--- src/rtl/debug_hex_monitor_pkg.sv ---
// debug_hex_monitor_pkg: shared seven-segment glyph table and counter-width helper for display blocks
package debug_hex_monitor_pkg;
  localparam logic [15:0][6:0] SEG_TAB = {
    7'h0E, 7'h06, 7'h21, 7'h46, 7'h03, 7'h08, 7'h10, 7'h00,
    7'h78, 7'h02, 7'h12, 7'h19, 7'h30, 7'h24, 7'h79, 7'h40
  };
  function automatic logic [6:0] seg7(input logic [3:0] n);
    return SEG_TAB[n];
  endfunction
  function automatic int cnt_w(input int n);
    return n < 2 ? 1 : $clog2(n);
  endfunction
endpackage

--- src/rtl/debug_hex_monitor_if.sv ---
// debug_hex_monitor_if: probe/key/mode inputs and hex/ch_sel/press_pulse outputs; master drives inputs, slave is the monitor
interface debug_hex_monitor_if #(parameter int NUM_CH = 4);
  logic [NUM_CH*32-1:0] probe;
  logic key_next_n, auto_scan, freeze, press_pulse;
  logic [6:0] hex0, hex1, hex2, hex3, hex4, hex5, hex6, hex7;
  logic [3:0] ch_sel;
  modport master (output probe, key_next_n, auto_scan, freeze,
                  input hex0, hex1, hex2, hex3, hex4, hex5, hex6, hex7, ch_sel, press_pulse);
  modport slave  (input probe, key_next_n, auto_scan, freeze,
                  output hex0, hex1, hex2, hex3, hex4, hex5, hex6, hex7, ch_sel, press_pulse);
endinterface

--- src/rtl/debug_hex_monitor_key.sv ---
// key_debounce: 2-flop sync + debounce of active-low key_n (CLOCK_50, rst in); press = one-cycle strobe on accepted press
module key_debounce
  import debug_hex_monitor_pkg::*;
#(
  parameter int DEBOUNCE_CYC = 500000
) (
  input  logic CLOCK_50,
  input  logic rst,
  input  logic key_n,
  output logic press
);
  localparam int W = cnt_w(DEBOUNCE_CYC);
  logic s1, s2, level, hit;
  logic [W-1:0] cnt;
  assign hit = (s2 != level) && (cnt == W'(DEBOUNCE_CYC - 1));
  always_ff @(posedge CLOCK_50) begin
    if (rst) begin
      s1    <= 1'b1;
      s2    <= 1'b1;
      level <= 1'b1;
      cnt   <= '0;
      press <= 1'b0;
    end else begin
      s1    <= key_n;
      s2    <= s1;
      cnt   <= (s2 == level || hit) ? '0 : cnt + 1'b1;
      level <= hit ? s2 : level;
      press <= hit && !s2;
    end
  end
endmodule

--- src/rtl/debug_hex_monitor.sv ---
// debug_hex_monitor: hex display of a selected 32-bit probe channel (CLOCK_50, rst, bus.slave: probe/key/auto_scan/freeze in, hex0..7/ch_sel/press_pulse out)
module debug_hex_monitor
  import debug_hex_monitor_pkg::*;
#(
  parameter int NUM_CH       = 4,
  parameter int DEBOUNCE_CYC = 500000,
  parameter int SCAN_CYC     = 100000000
) (
  input  logic CLOCK_50,
  input  logic rst,
  debug_hex_monitor_if.slave bus
);
  localparam int SW = cnt_w(SCAN_CYC);
  logic press, expire, adv, chg;
  logic [SW-1:0] scan;
  logic [3:0] ch;
  logic [31:0] word, snap;
  logic [7:0][6:0] hx;
  key_debounce #(.DEBOUNCE_CYC(DEBOUNCE_CYC)) u_key (
    .CLOCK_50(CLOCK_50),
    .rst(rst),
    .key_n(bus.key_next_n),
    .press(press)
  );
  assign expire = bus.auto_scan && scan == SW'(SCAN_CYC - 1);
  assign adv = press || expire;
  always_comb begin
    word = '0;
    for (int k = 0; k < NUM_CH; k++)
      if (ch == 4'(k)) word = bus.probe[32*k +: 32];
  end
  // chg marks the cycle after a channel change so a frozen display still picks up the new channel once
  always_ff @(posedge CLOCK_50) begin
    if (rst) begin
      scan <= '0;
      ch   <= '0;
      chg  <= 1'b0;
      snap <= '0;
      hx   <= {8{seg7(4'h0)}};
    end else begin
      scan <= (!bus.auto_scan || adv) ? '0 : scan + 1'b1;
      ch   <= adv ? (ch == 4'(NUM_CH - 1) ? '0 : ch + 1'b1) : ch;
      chg  <= adv;
      snap <= (!bus.freeze || chg) ? word : snap;
      for (int i = 0; i < 8; i++) hx[i] <= seg7(snap[4*i +: 4]);
    end
  end
  assign bus.hex0 = hx[0];
  assign bus.hex1 = hx[1];
  assign bus.hex2 = hx[2];
  assign bus.hex3 = hx[3];
  assign bus.hex4 = hx[4];
  assign bus.hex5 = hx[5];
  assign bus.hex6 = hx[6];
  assign bus.hex7 = hx[7];
  assign bus.ch_sel = ch;
  assign bus.press_pulse = press;
endmodule

--- src/flat_wrapper.sv ---
// flat-port wrapper written by rule: the top's interface ports become plain ports
module debug_hex_monitor_flat import debug_hex_monitor_pkg::*;
#(
  parameter int NUM_CH       = 4,
  parameter int DEBOUNCE_CYC = 500000,
  parameter int SCAN_CYC     = 100000000
)
  (CLOCK_50, rst, bus_probe, bus_key_next_n, bus_auto_scan, bus_freeze, bus_hex0, bus_hex1, bus_hex2, bus_hex3, bus_hex4, bus_hex5, bus_hex6, bus_hex7, bus_ch_sel, bus_press_pulse);
  debug_hex_monitor_if #(.NUM_CH(NUM_CH)) bus_i ();
  input  logic CLOCK_50;
  input  logic rst;
  input wire logic [$bits(bus_i.probe)-1:0] bus_probe;
  input wire logic [$bits(bus_i.key_next_n)-1:0] bus_key_next_n;
  input wire logic [$bits(bus_i.auto_scan)-1:0] bus_auto_scan;
  input wire logic [$bits(bus_i.freeze)-1:0] bus_freeze;
  output wire logic [$bits(bus_i.hex0)-1:0] bus_hex0;
  output wire logic [$bits(bus_i.hex1)-1:0] bus_hex1;
  output wire logic [$bits(bus_i.hex2)-1:0] bus_hex2;
  output wire logic [$bits(bus_i.hex3)-1:0] bus_hex3;
  output wire logic [$bits(bus_i.hex4)-1:0] bus_hex4;
  output wire logic [$bits(bus_i.hex5)-1:0] bus_hex5;
  output wire logic [$bits(bus_i.hex6)-1:0] bus_hex6;
  output wire logic [$bits(bus_i.hex7)-1:0] bus_hex7;
  output wire logic [$bits(bus_i.ch_sel)-1:0] bus_ch_sel;
  output wire logic [$bits(bus_i.press_pulse)-1:0] bus_press_pulse;
  assign bus_i.probe = bus_probe;
  assign bus_i.key_next_n = bus_key_next_n;
  assign bus_i.auto_scan = bus_auto_scan;
  assign bus_i.freeze = bus_freeze;
  assign bus_hex0 = bus_i.hex0;
  assign bus_hex1 = bus_i.hex1;
  assign bus_hex2 = bus_i.hex2;
  assign bus_hex3 = bus_i.hex3;
  assign bus_hex4 = bus_i.hex4;
  assign bus_hex5 = bus_i.hex5;
  assign bus_hex6 = bus_i.hex6;
  assign bus_hex7 = bus_i.hex7;
  assign bus_ch_sel = bus_i.ch_sel;
  assign bus_press_pulse = bus_i.press_pulse;
  debug_hex_monitor #(.NUM_CH(NUM_CH), .DEBOUNCE_CYC(DEBOUNCE_CYC), .SCAN_CYC(SCAN_CYC)) u_core (.CLOCK_50(CLOCK_50), .rst(rst), .bus(bus_i));
endmodule
--- config.mk ---
export PLATFORM = ihp-sg13g2
export DESIGN_NAME = debug_hex_monitor_flat
export DESIGN_NICKNAME = d
export VERILOG_FILES = /design/src/rtl/debug_hex_monitor_pkg.sv /design/src/rtl/debug_hex_monitor_if.sv /design/src/rtl/debug_hex_monitor_key.sv /design/src/rtl/debug_hex_monitor.sv /design/src/flat_wrapper.sv
export SDC_FILE = /design/constraint.sdc
export NUM_CORES = 1
export LEC_CHECK = 0
export BUFFER_PORTS_ARGS = -buffer_cell sg13g2_buf_2
export CORE_MARGIN = 24
export CORE_UTILIZATION = 50
export DETAILED_ROUTE_END_ITERATION = 8
export PLACE_DENSITY = 0.81
export SETUP_SLACK_MARGIN = 0.5
export SLEW_MARGIN = 20
export SYNTH_ARGS = -nofsm -noshare
export SYNTH_HDL_FRONTEND = slang
export SYNTH_SLANG_ARGS = --single-unit
--- constraint.sdc ---
create_clock -name CLOCK_50 -period 1.13 [get_ports CLOCK_50]
set_input_delay 0.226 -clock CLOCK_50 [delete_from_list [all_inputs] [get_ports CLOCK_50]]
set_output_delay 0.226 -clock CLOCK_50 [all_outputs]
set_load 0.03 [all_outputs]
======== Word level (Yosys, flattened, before mapping) ========
Memories as Yosys holds them, arrays and structs flattened. A register that Yosys moved wholly into a read port is not among the register bits.
Cells that the tools add are included.
storage, ports and cells
  bits of input ports ..................... 133
  memories kept ........................... 8
  word-level logic and storage cells ...... 45
  memory bits (read-only) ................. 896
  output and inout port bits .............. 61
  register bits after elaboration ......... 87
cells by class
  muxes and demuxes ....................... 5
  add/sub/neg operators ................... 3
  equal/unequal tests ..................... 7
  reductions and logical operators ........ 13
memory list
  name              words  bits a word  read ports  clocked after memory_dff  write ports  RTL line                    RTL
  (name not given)  16     7            1           1                         0            debug_hex_monitor_pkg.sv:8  return SEG_TAB[n];
  (name not given)  16     7            1           1                         0            debug_hex_monitor_pkg.sv:8
  (name not given)  16     7            1           1                         0            debug_hex_monitor_pkg.sv:8
  (name not given)  16     7            1           1                         0            debug_hex_monitor_pkg.sv:8
  (name not given)  16     7            1           1                         0            debug_hex_monitor_pkg.sv:8
  (name not given)  16     7            1           1                         0            debug_hex_monitor_pkg.sv:8
  +2 memories       n/a    n/a          n/a         n/a                       n/a          n/a
operators by type and width
  cell                     count
  $mux W32                 4
  $add A27 B1 Y27 const B  1
  $eq A27 B27 Y1 const B   1
  $add A19 B1 Y19 const B  1
  $eq A19 B19 Y1 const B   1
  $eq A4 B2 Y1 const B     2
  $add A4 B1 Y4 const B    1
  $eq A4 B1 Y1 const B     1
  $logic_not A4 Y1         1
  $logic_or A1 B1 Y1       4
  $mux W4                  1
  $reduce_or A2 Y1         2
  $logic_and A1 B1 Y1      3
  $logic_not A1 Y1         3
  $eq A1 B1 Y1             1
  $ne A1 B1 Y1             1

======== Longest topological paths before layout ========
Gate-level depths: netlist (run 1).
  depth in word-level cells ............... 5
  depth in mapped cells ................... 9
  depth with buffers taken out ............ 5

======== Hierarchy ========
Synthesis (run 1) repeated with hierarchy kept, for this count alone.
unflattened totals
  cell total of the unflattened synthesis .. 854
  area, all modules ....................... 14018.2 µm²
modules (own cells, without submodules)
  module             area an instance (µm²)  times used  seq. area each (µm²)  cells each
  debug_hex_monitor  11851.8                 1           5878.7                735
  key_debounce       2166.4                  1           1126.7                119

======== Worst setup path before layout (run 1) ========
No wires, ideal clock.
  kind .................................... register -> register
  from .................................... register u_core.scan[1]
  to ...................................... register u_core.scan[23]
  arrival time ............................ 1.113 ns
  stages on the path, launching flop included .. 9
  clock period less this slack ............ 1.233 ns
  path buffers ............................ 3
  data required time ...................... 1.010 ns
  slack ................................... -0.103 ns
  cells stage by stage .................... dfrbpq_1 and4_1 buf_8 nand3_1 nor4_2 or2_1 buf_8 buf_16 nor2_2
on the way
  word-level cells in the longest chain between the ends .. 5
ends and longest elaborated chain
  element                                                  RTL line                 RTL
  start: declaration                                       debug_hex_monitor.sv:15  logic [SW-1:0] scan;
  start signal: assignment                                 debug_hex_monitor.sv:41  scan <= (!bus.auto_scan || adv) ? '0 : scan + 1'b1;
  branches (longest 5 deep; another with $add A27 B1 Y27)  n/a
Parallel ways; which one is timed is not known.
A chain may end at the register's enable or synchronous reset.

======== Worst setup path after layout (run 1) ========
  from .................................... register u_core.ch[1] (netlist: u_core.bus.ch_sel[1])
  to ...................................... register u_core.snap[31]
on the way
  word-level cells in the longest chain between the ends .. 5
ends and longest elaborated chain
  element                   RTL line                 RTL
  start: declaration        debug_hex_monitor.sv:16  logic [3:0] ch;
  start signal: assignment  debug_hex_monitor.sv:42  ch <= adv ? (ch == 4'(NUM_CH - 1) ? '0 : ch + 1'b1) : ch;
  $logic_not A4 Y1          debug_hex_monitor.sv:30  if (ch == 4'(k)) word = bus.probe[32*k +: 32];
  $mux W32 (3 in a row)     debug_hex_monitor.sv:30
  $mux W32 *                debug_hex_monitor.sv:30
  end signal: assignment    debug_hex_monitor.sv:44  snap <= (!bus.freeze || chg) ? word : snap;
  end: declaration          debug_hex_monitor.sv:17  logic [31:0] word, snap;
Every way passes the cells marked *; elsewhere a longest branch is shown, timed or not.

==> results of run 1 <==
-- per-layer routing --
layer	wire length (µm)	track usage	vias to the layer above
Metal1	-	-	4245
Metal2	25500	0.314	4700
Metal3	19500	0.155	878
Metal4	6740	0.00567	12
Metal5	45	0	-
-- what timing repair did --
| action | CTS | global route |
|---|---|---|
| setup buffers | 78 | 51 |
| gates resized for setup | 382 | 149 |
| endpoints found under the setup margin | 202 | 202 |
| pin swaps | 116 | 130 |
| hold buffers | 0 | 0 |
-- worst max-delay path by stage --
stage                               startpoint                   end
after floorplan                 u_core.scan[0]       u_core.scan[23]
after global placement          u_core.scan[3]  u_core.bus.ch_sel[3]
after detailed placement       u_core.scan[11]       u_core.scan[25]
after CTS                       u_core.scan[1]  u_core.bus.ch_sel[2]
after global routing      u_core.u_key.cnt[17]  u_core.u_key.cnt[13]
final                     u_core.bus.ch_sel[1]       u_core.snap[31]
-- logic make-up (layout without fill, tap and decap cells) --
kind of cell | after synthesis | in the layout | share of synthesized area
AO/OA/AOI/OAI | 196 | 196 | 0.159
XOR/XNOR | 44 | 44 | 0.0455
buffers and inverters | 126 | 587 | 0.0687
flip-flops | 143 | 143 | 0.499
multiplexers | 10 | 10 | 0.0129
other | 1 | 143 | 0.000517
AND/OR/NAND/NOR | 342 | 342 | 0.215
-- flip-flops by register name, indices dropped and copies added, names as in the netlist --
signal              count
u_core.bus.hex7         7
u_core.bus.hex4         7
u_core.u_key.cnt       19
u_core.scan            27
u_core.bus.hex3         7
u_core.u_key.s1         1
u_core.u_key.press      1
u_core.bus.hex0         7
u_core.bus.hex2         7
u_core.snap            32
u_core.bus.hex5         7
u_core.bus.ch_sel       4
u_core.bus.hex6         7
u_core.u_key.s2         1
u_core.u_key.level      1
u_core.chg              1
u_core.bus.hex1         7
-- cells in the mapped netlist, drive strengths merged --
cell      n  area share
nor2    139       0.074
nor4     10      0.0093
a21o      9      0.0081
nand3b   11      0.0099
or4       1      0.0012
a221oi   64       0.066
tiehi     1     0.00052
nand2    35       0.018
and2     10      0.0065
mux2     10       0.013
nand3    36       0.023
o21ai    46       0.030
buf      84       0.052
nor3     29       0.019
xor2     24       0.025
or2       4      0.0026
inv      42       0.016
or3       2      0.0019
nor2b    12      0.0077
nand4    28       0.022
nand2b   15      0.0097
xnor2    20       0.021
and3      5      0.0045
and4      5      0.0052
a22oi    42       0.032
dfrbpq  143        0.50
a21oi    35       0.023
-- cell type report --
type	count	area, µm²
clock inverters	15	81.6
clock buffers	49	1500
inverters	42	361
fillers	691	3550
multi-input cells	592	6830
repair buffers	481	6690
tie cells	143	1040
flip-flops and latches	143	7170
-- critical path, stage by stage, from the launching register on --
cell and delay [ps]:
dfrbpq_2 220, and2_1 100, and2_2 110, buf_8 100, buf_8 80, a221oi_1 340, a221oi_1 250
-- through the flow --
stage	instance area [µm²]	setup TNS [ps]	cells	utilization
finish	23700	-5320	1465	0.870
detailed placement	17900	-2080	1272	0.656
global placement	17900	-95.8	1272	0.656
global route	23700	-11310	1465	0.870
floorplan	16300	-480	1004	-
CTS	22500	-367	1414	0.825
-- power by group through the flow --
stage | clock network (mW) | registers [mW] | logic, mW
finish | 6.29 | 7.41 | 2.51
floorplan | 0 | 7.43 | 1.00
global route | 6.51 | 7.42 | 2.63
detailed placement | 0 | 7.34 | 1.47
global placement | 0 | 7.33 | 1.44
CTS | 6.09 | 7.35 | 2.03
==> impl_metrics.csv, run 1 <==
group,metric,value,unit
routing,vias,9835,
worst_setup_path,reg2reg_from,"u_core.bus.ch_sel[1]",
synth,syn_area,14000,µm²
power,ir_drop,0.0105,V
power,p_comb_frac,0.155,
sta,rsz0062_at_grt,"true",
worst_setup_path,worst_setup_path_end_kind,"register",
clock_tree,clkTransAtPathRegs,30,ps
outcome,violations,"max-fanout violations, negative setup slack",
routing,first_iter_violations,1003,
worst_setup_path,cp_max_fo,7,
worst_setup_path,required,1330,ps
sta,fin_ws,-246,ps
final_layout,final_cell_mix,"173 x buf_8, 172 x buf_2, 146 x buf_1, 143 x tiehi, 97 x nor2_2",
grt,grt_antenna_before_repair,0,
placement,gp_congestion,0.563,
worst_setup_path,worstPathArrival,1570,ps
power,seqPwrFrac,0.457,
die,nWellTaps,0,
sta,slew_violations,0,
die,die_h,216,µm
min_path,hold_end,"u_core.u_key.s1",
routing,drc,0,
power,internal-power,12.7,mW
clock_tree,cts_buffers,49,
grt,overflow,0,
synth,yosys_warnings,1,
routing,drtAntennaViolNets,0,
worst_setup_path,critPathKind,"reg -> reg",
clock_tree,htreeDepth,5,
die,start_util,0.516,
clock_tree,cts_tree,"built",
clock_tree,insertion_delay,380,ps
grt,grt_util_all_layers,0.114,
worst_setup_path,r2r-end,"u_core.snap[31]",
clock_tree,clock_path_buffers,3,
routing,wl_per_cell,35.3,µm
power,p_clk_frac,0.388,
final_layout,area_growth,68.6,%
grt,grt_pass1_wl,60600,µm
sta,fin_worst_skew,8.77,ps
die,die_w,216,µm
sta,fin_crit_sh,1.22,
worst_setup_path,reg2reg_depth,6,
final_layout,final_common_cell,"buf_8",
grt,grt_max_degree,17,
worst_setup_path,startpoint_type,"register",
sta,holdWs,25.7,ps
min_path,hold_path.startpoint,"bus_key_next_n",
sta,finalSetupViolations,75,
synth,synthCells,862,
placement,dp_slack,-106,ps
placement,dpl.hpwl,25400,µm
routing,first_pass_iters,5,
sta,period_needed,1380,ps
worst_setup_path,reg2reg_slack,-250,ps
sta,drv_fanout,1,
final_layout,drive_gt1_frac,0.463,
power,p_leak,537,nW
min_path,hold-path-cell-count,2,
synth,ys_seq_elements,143,
power,switching_share,0.216,
die,core_area,27200,µm²
routing,viasPerCell,6.71,
synth,synth.avg_cell_area,16.3,µm²
final_layout,antenna_cells,0,
final_layout,num-nets-final,1585,
power,p_sw,3.50,mW
clock_tree,cts_sinks,143,
sta,maxSlewHeadroom,0.852,
power,power_density,685,nW/µm²
grt,grt_pass1_vias,8361,
clock_tree,cts_root_buf,"buf_8",
placement,place.port_buffers,193,
sta,worstMarginPinSlew,370,ps
power,power.total,16.2,mW
job,cap_violations,0,
die,ioPinCount,194,
sta,fmax,727,MHz
routing,wl,51700,µm
sta,finalHoldViolCount,0,
outcome,run_status,"finished, violations left",
die,rows,43,
min_path,min_path_type,"in -> reg",
die,dieArea,46500,µm²
synth,ys_seq_area_frac,0.499,
synth,ys_types,34,
(Power assumes the default switching activity.)
==> run 2, diff against run 1 <==
CELL_PAD_IN_SITES_DETAIL_PLACEMENT = 2   (was default)
CELL_PAD_IN_SITES_GLOBAL_PLACEMENT = 2   (was default)
CORE_UTILIZATION = 32   (was 50)
PLACE_DENSITY = 0.8   (was 0.81)
==> impl_metrics.csv, run 2 (synthesized netlist as in run 1, its figures left out) <==
group,metric,value,unit
final_layout,seqCellArea,7180,µm²
final_layout,final_cell_mix,"181 x buf_2, 174 x buf_1, 168 x buf_8, 143 x tiehi, 106 x nor2_2",
die,start_util,0.329,
clock_tree,cts_tree,"built",
sta,maxSlewHeadroom,0.892,
sta,fmax,759,MHz
power,ir_drop,0.0113,V
clock_tree,cts_root_buf,"buf_8",
final_layout,multi_input_area,6930,µm²
sta,slew_violations,0,
worst_setup_path,worstPathArrival,1520,ps
worst_setup_path,critPathKind,"reg -> reg",
worst_setup_path,reg2reg_from,"u_core.bus.ch_sel[2]",
final_layout,drive_gt1_frac,0.479,
outcome,run_status,"finished, violations left",
placement,gp_congestion,0.549,
final_layout,area_growth,72.5,%
placement,dp_slack,-124,ps
final_layout,reg_top3,"u_core.snap x32, u_core.scan x27, u_core.u_key.cnt x19",
routing,vias,9665,
placement,place.port_buffers,193,
min_path,hold_end,"u_core.u_key.s1",
die,dieArea,66300,µm²
routing,viasPerCell,6.41,
die,die_w,258,µm
routing,first_pass_iters,6,
outcome,violations,"max-fanout violations, negative setup slack",
worst_setup_path,worst_setup_path_end_kind,"register",
grt,grt_max_degree,17,
min_path,hold_path.startpoint,"bus_key_next_n",
worst_setup_path,required,1330,ps
grt,grt_pass1_vias,9454,
die,nWellTaps,0,
routing,first_iter_violations,877,
sta,finalSetupViolations,71,
routing,wl,63800,µm
final_layout,num-nets-final,1626,
sta,final.setup.tns,-6280,ps
die,die_h,258,µm
sta,drv_fanout,1,
clock_tree,cts_buffers,49,
min_path,hold-path-cell-count,2,
grt,grt_util_all_layers,0.105,
power,power_density,691,nW/µm²
sta,fin_ws,-187,ps
routing,wl_per_cell,42.4,µm
clock_tree,clock_path_buffers,3,
clock_tree,clkTransAtPathRegs,30,ps
final_layout,antenna_cells,0,
sta,worstMarginPinSlew,270,ps
final_layout,top_register,"u_core.snap",
grt,overflow,0,
sta,fin_worst_skew,11.6,ps
final_layout,final_common_cell,"buf_2",
sta,rsz0062_at_grt,"true",
final_layout,largest_reg_flops,32,
worst_setup_path,reg2reg_slack,-190,ps
sta,fin_crit_sh,1.17,
worst_setup_path,startpoint_type,"register",
routing,drtAntennaViolNets,0,
clock_tree,htreeDepth,5,
placement,dpl.hpwl,32100,µm
final_layout,fillers,2481,
sta,period_needed,1320,ps
clock_tree,insertion_delay,390,ps
die,rows,54,
die,ioPinCount,194,
grt,grt_antenna_before_repair,0,
worst_setup_path,cp_max_fo,7,
worst_setup_path,r2r-end,"u_core.snap[2]",
clock_tree,cts_sinks,143,
clock_tree,cts_hold_buf,0,
power,p_leak,1380,nW
grt,grt_pass1_wl,77700,µm
sta,finalHoldViolCount,0,
worst_setup_path,reg2reg_depth,7,
min_path,min_path_type,"in -> reg",
job,cap_violations,0,
die,core_area,42700,µm²
routing,drc,0,
==> run 2: cell types whose count changed in the layout (fill, tap and decap cells not counted), moves of 4 or more <==
cell and delta:
inv_1 -4, nand2_1 -9, buf_2 +9, dfrbpq_1 -5, nand2_2 +9, buf_4 +5, nor2_2 +9, nor2_1 -9
buf_8 -5, dfrbpq_2 +5, inv_2 +5, buf_1 +28, buf_16 +5
==> run 2: worst max path at each step <==
stage | start | to | slack [ps]
3_5_place_dp | u_core.scan[11] | u_core.scan[12] | -120
4_1_cts | u_core.scan[12] | u_core.bus.ch_sel[2] | -70
5_1_grt | u_core.u_key.cnt[15] | u_core.u_key.cnt[8] | -250
6_report | u_core.bus.ch_sel[2] | u_core.snap[2] | -190
2_1_floorplan | u_core.scan[0] | u_core.scan[23] | -40
3_3_place_gp | u_core.scan[11] | u_core.scan[13] | -50
==> run 2: per-stage QoR <==
step | cell area [µm²] | hold WS [ps] | util | cells | power, mW
2_1_floorplan | 16300 | 253 | - | 1004 | 8.43
3_3_place_gp | 18100 | 279 | 0.424 | 1284 | 8.86
3_5_place_dp | 18100 | 281 | 0.424 | 1284 | 8.91
4_1_cts | 23000 | 32.6 | 0.539 | 1451 | 15.9
5_1_grt | 24200 | 14.7 | 0.567 | 1507 | 17.2
6_report | 24200 | 38.2 | 0.567 | 1507 | 16.8
==> run 2: what timing repair did <==
| action | in CTS | in global routing |
|---|---|---|
| cloned | 0 | 0 |
| setup buffers | 102 | 56 |
| gates resized for setup | 393 | 163 |
| setup endpoints to repair | 202 | 202 |
| pin swaps | 180 | 155 |
==> run 2: layout make-up <==
type                    count  area share
repair buffers            522       0.295
clock buffers              50      0.0624
inverters                  42      0.0144
clock inverters            15     0.00337
tie cells                 143      0.0428
multi-input cells         592       0.286
flip-flops and latches    143       0.296
==> run 2: worst max-delay path: stages, from the launching register on <==
cell	delay, ps
dfrbpq_2	210
nor3_2	130
and2_2	170
buf_16	100
buf_16	70
buf_1	90
a22oi_1	130
a221oi_1	230
==> run 2: report_power, final <==
group          total, mW  switching (mW)  internal (mW)
Sequential          7.42           0.203           7.22
Clock               6.48            2.22           4.26
Combinational       2.86            1.42           1.44
==> run 2: routing by layer <==
layer | vias to the layer above | GRT usage | wire length (µm)
Metal1 | 4321 | - | -
Metal2 | 4902 | 0.293 | 36400
Metal3 | 438 | 0.141 | 23900
Metal4 | 4 | 0.00236 | 3510
Metal5 | - | 0 | 21
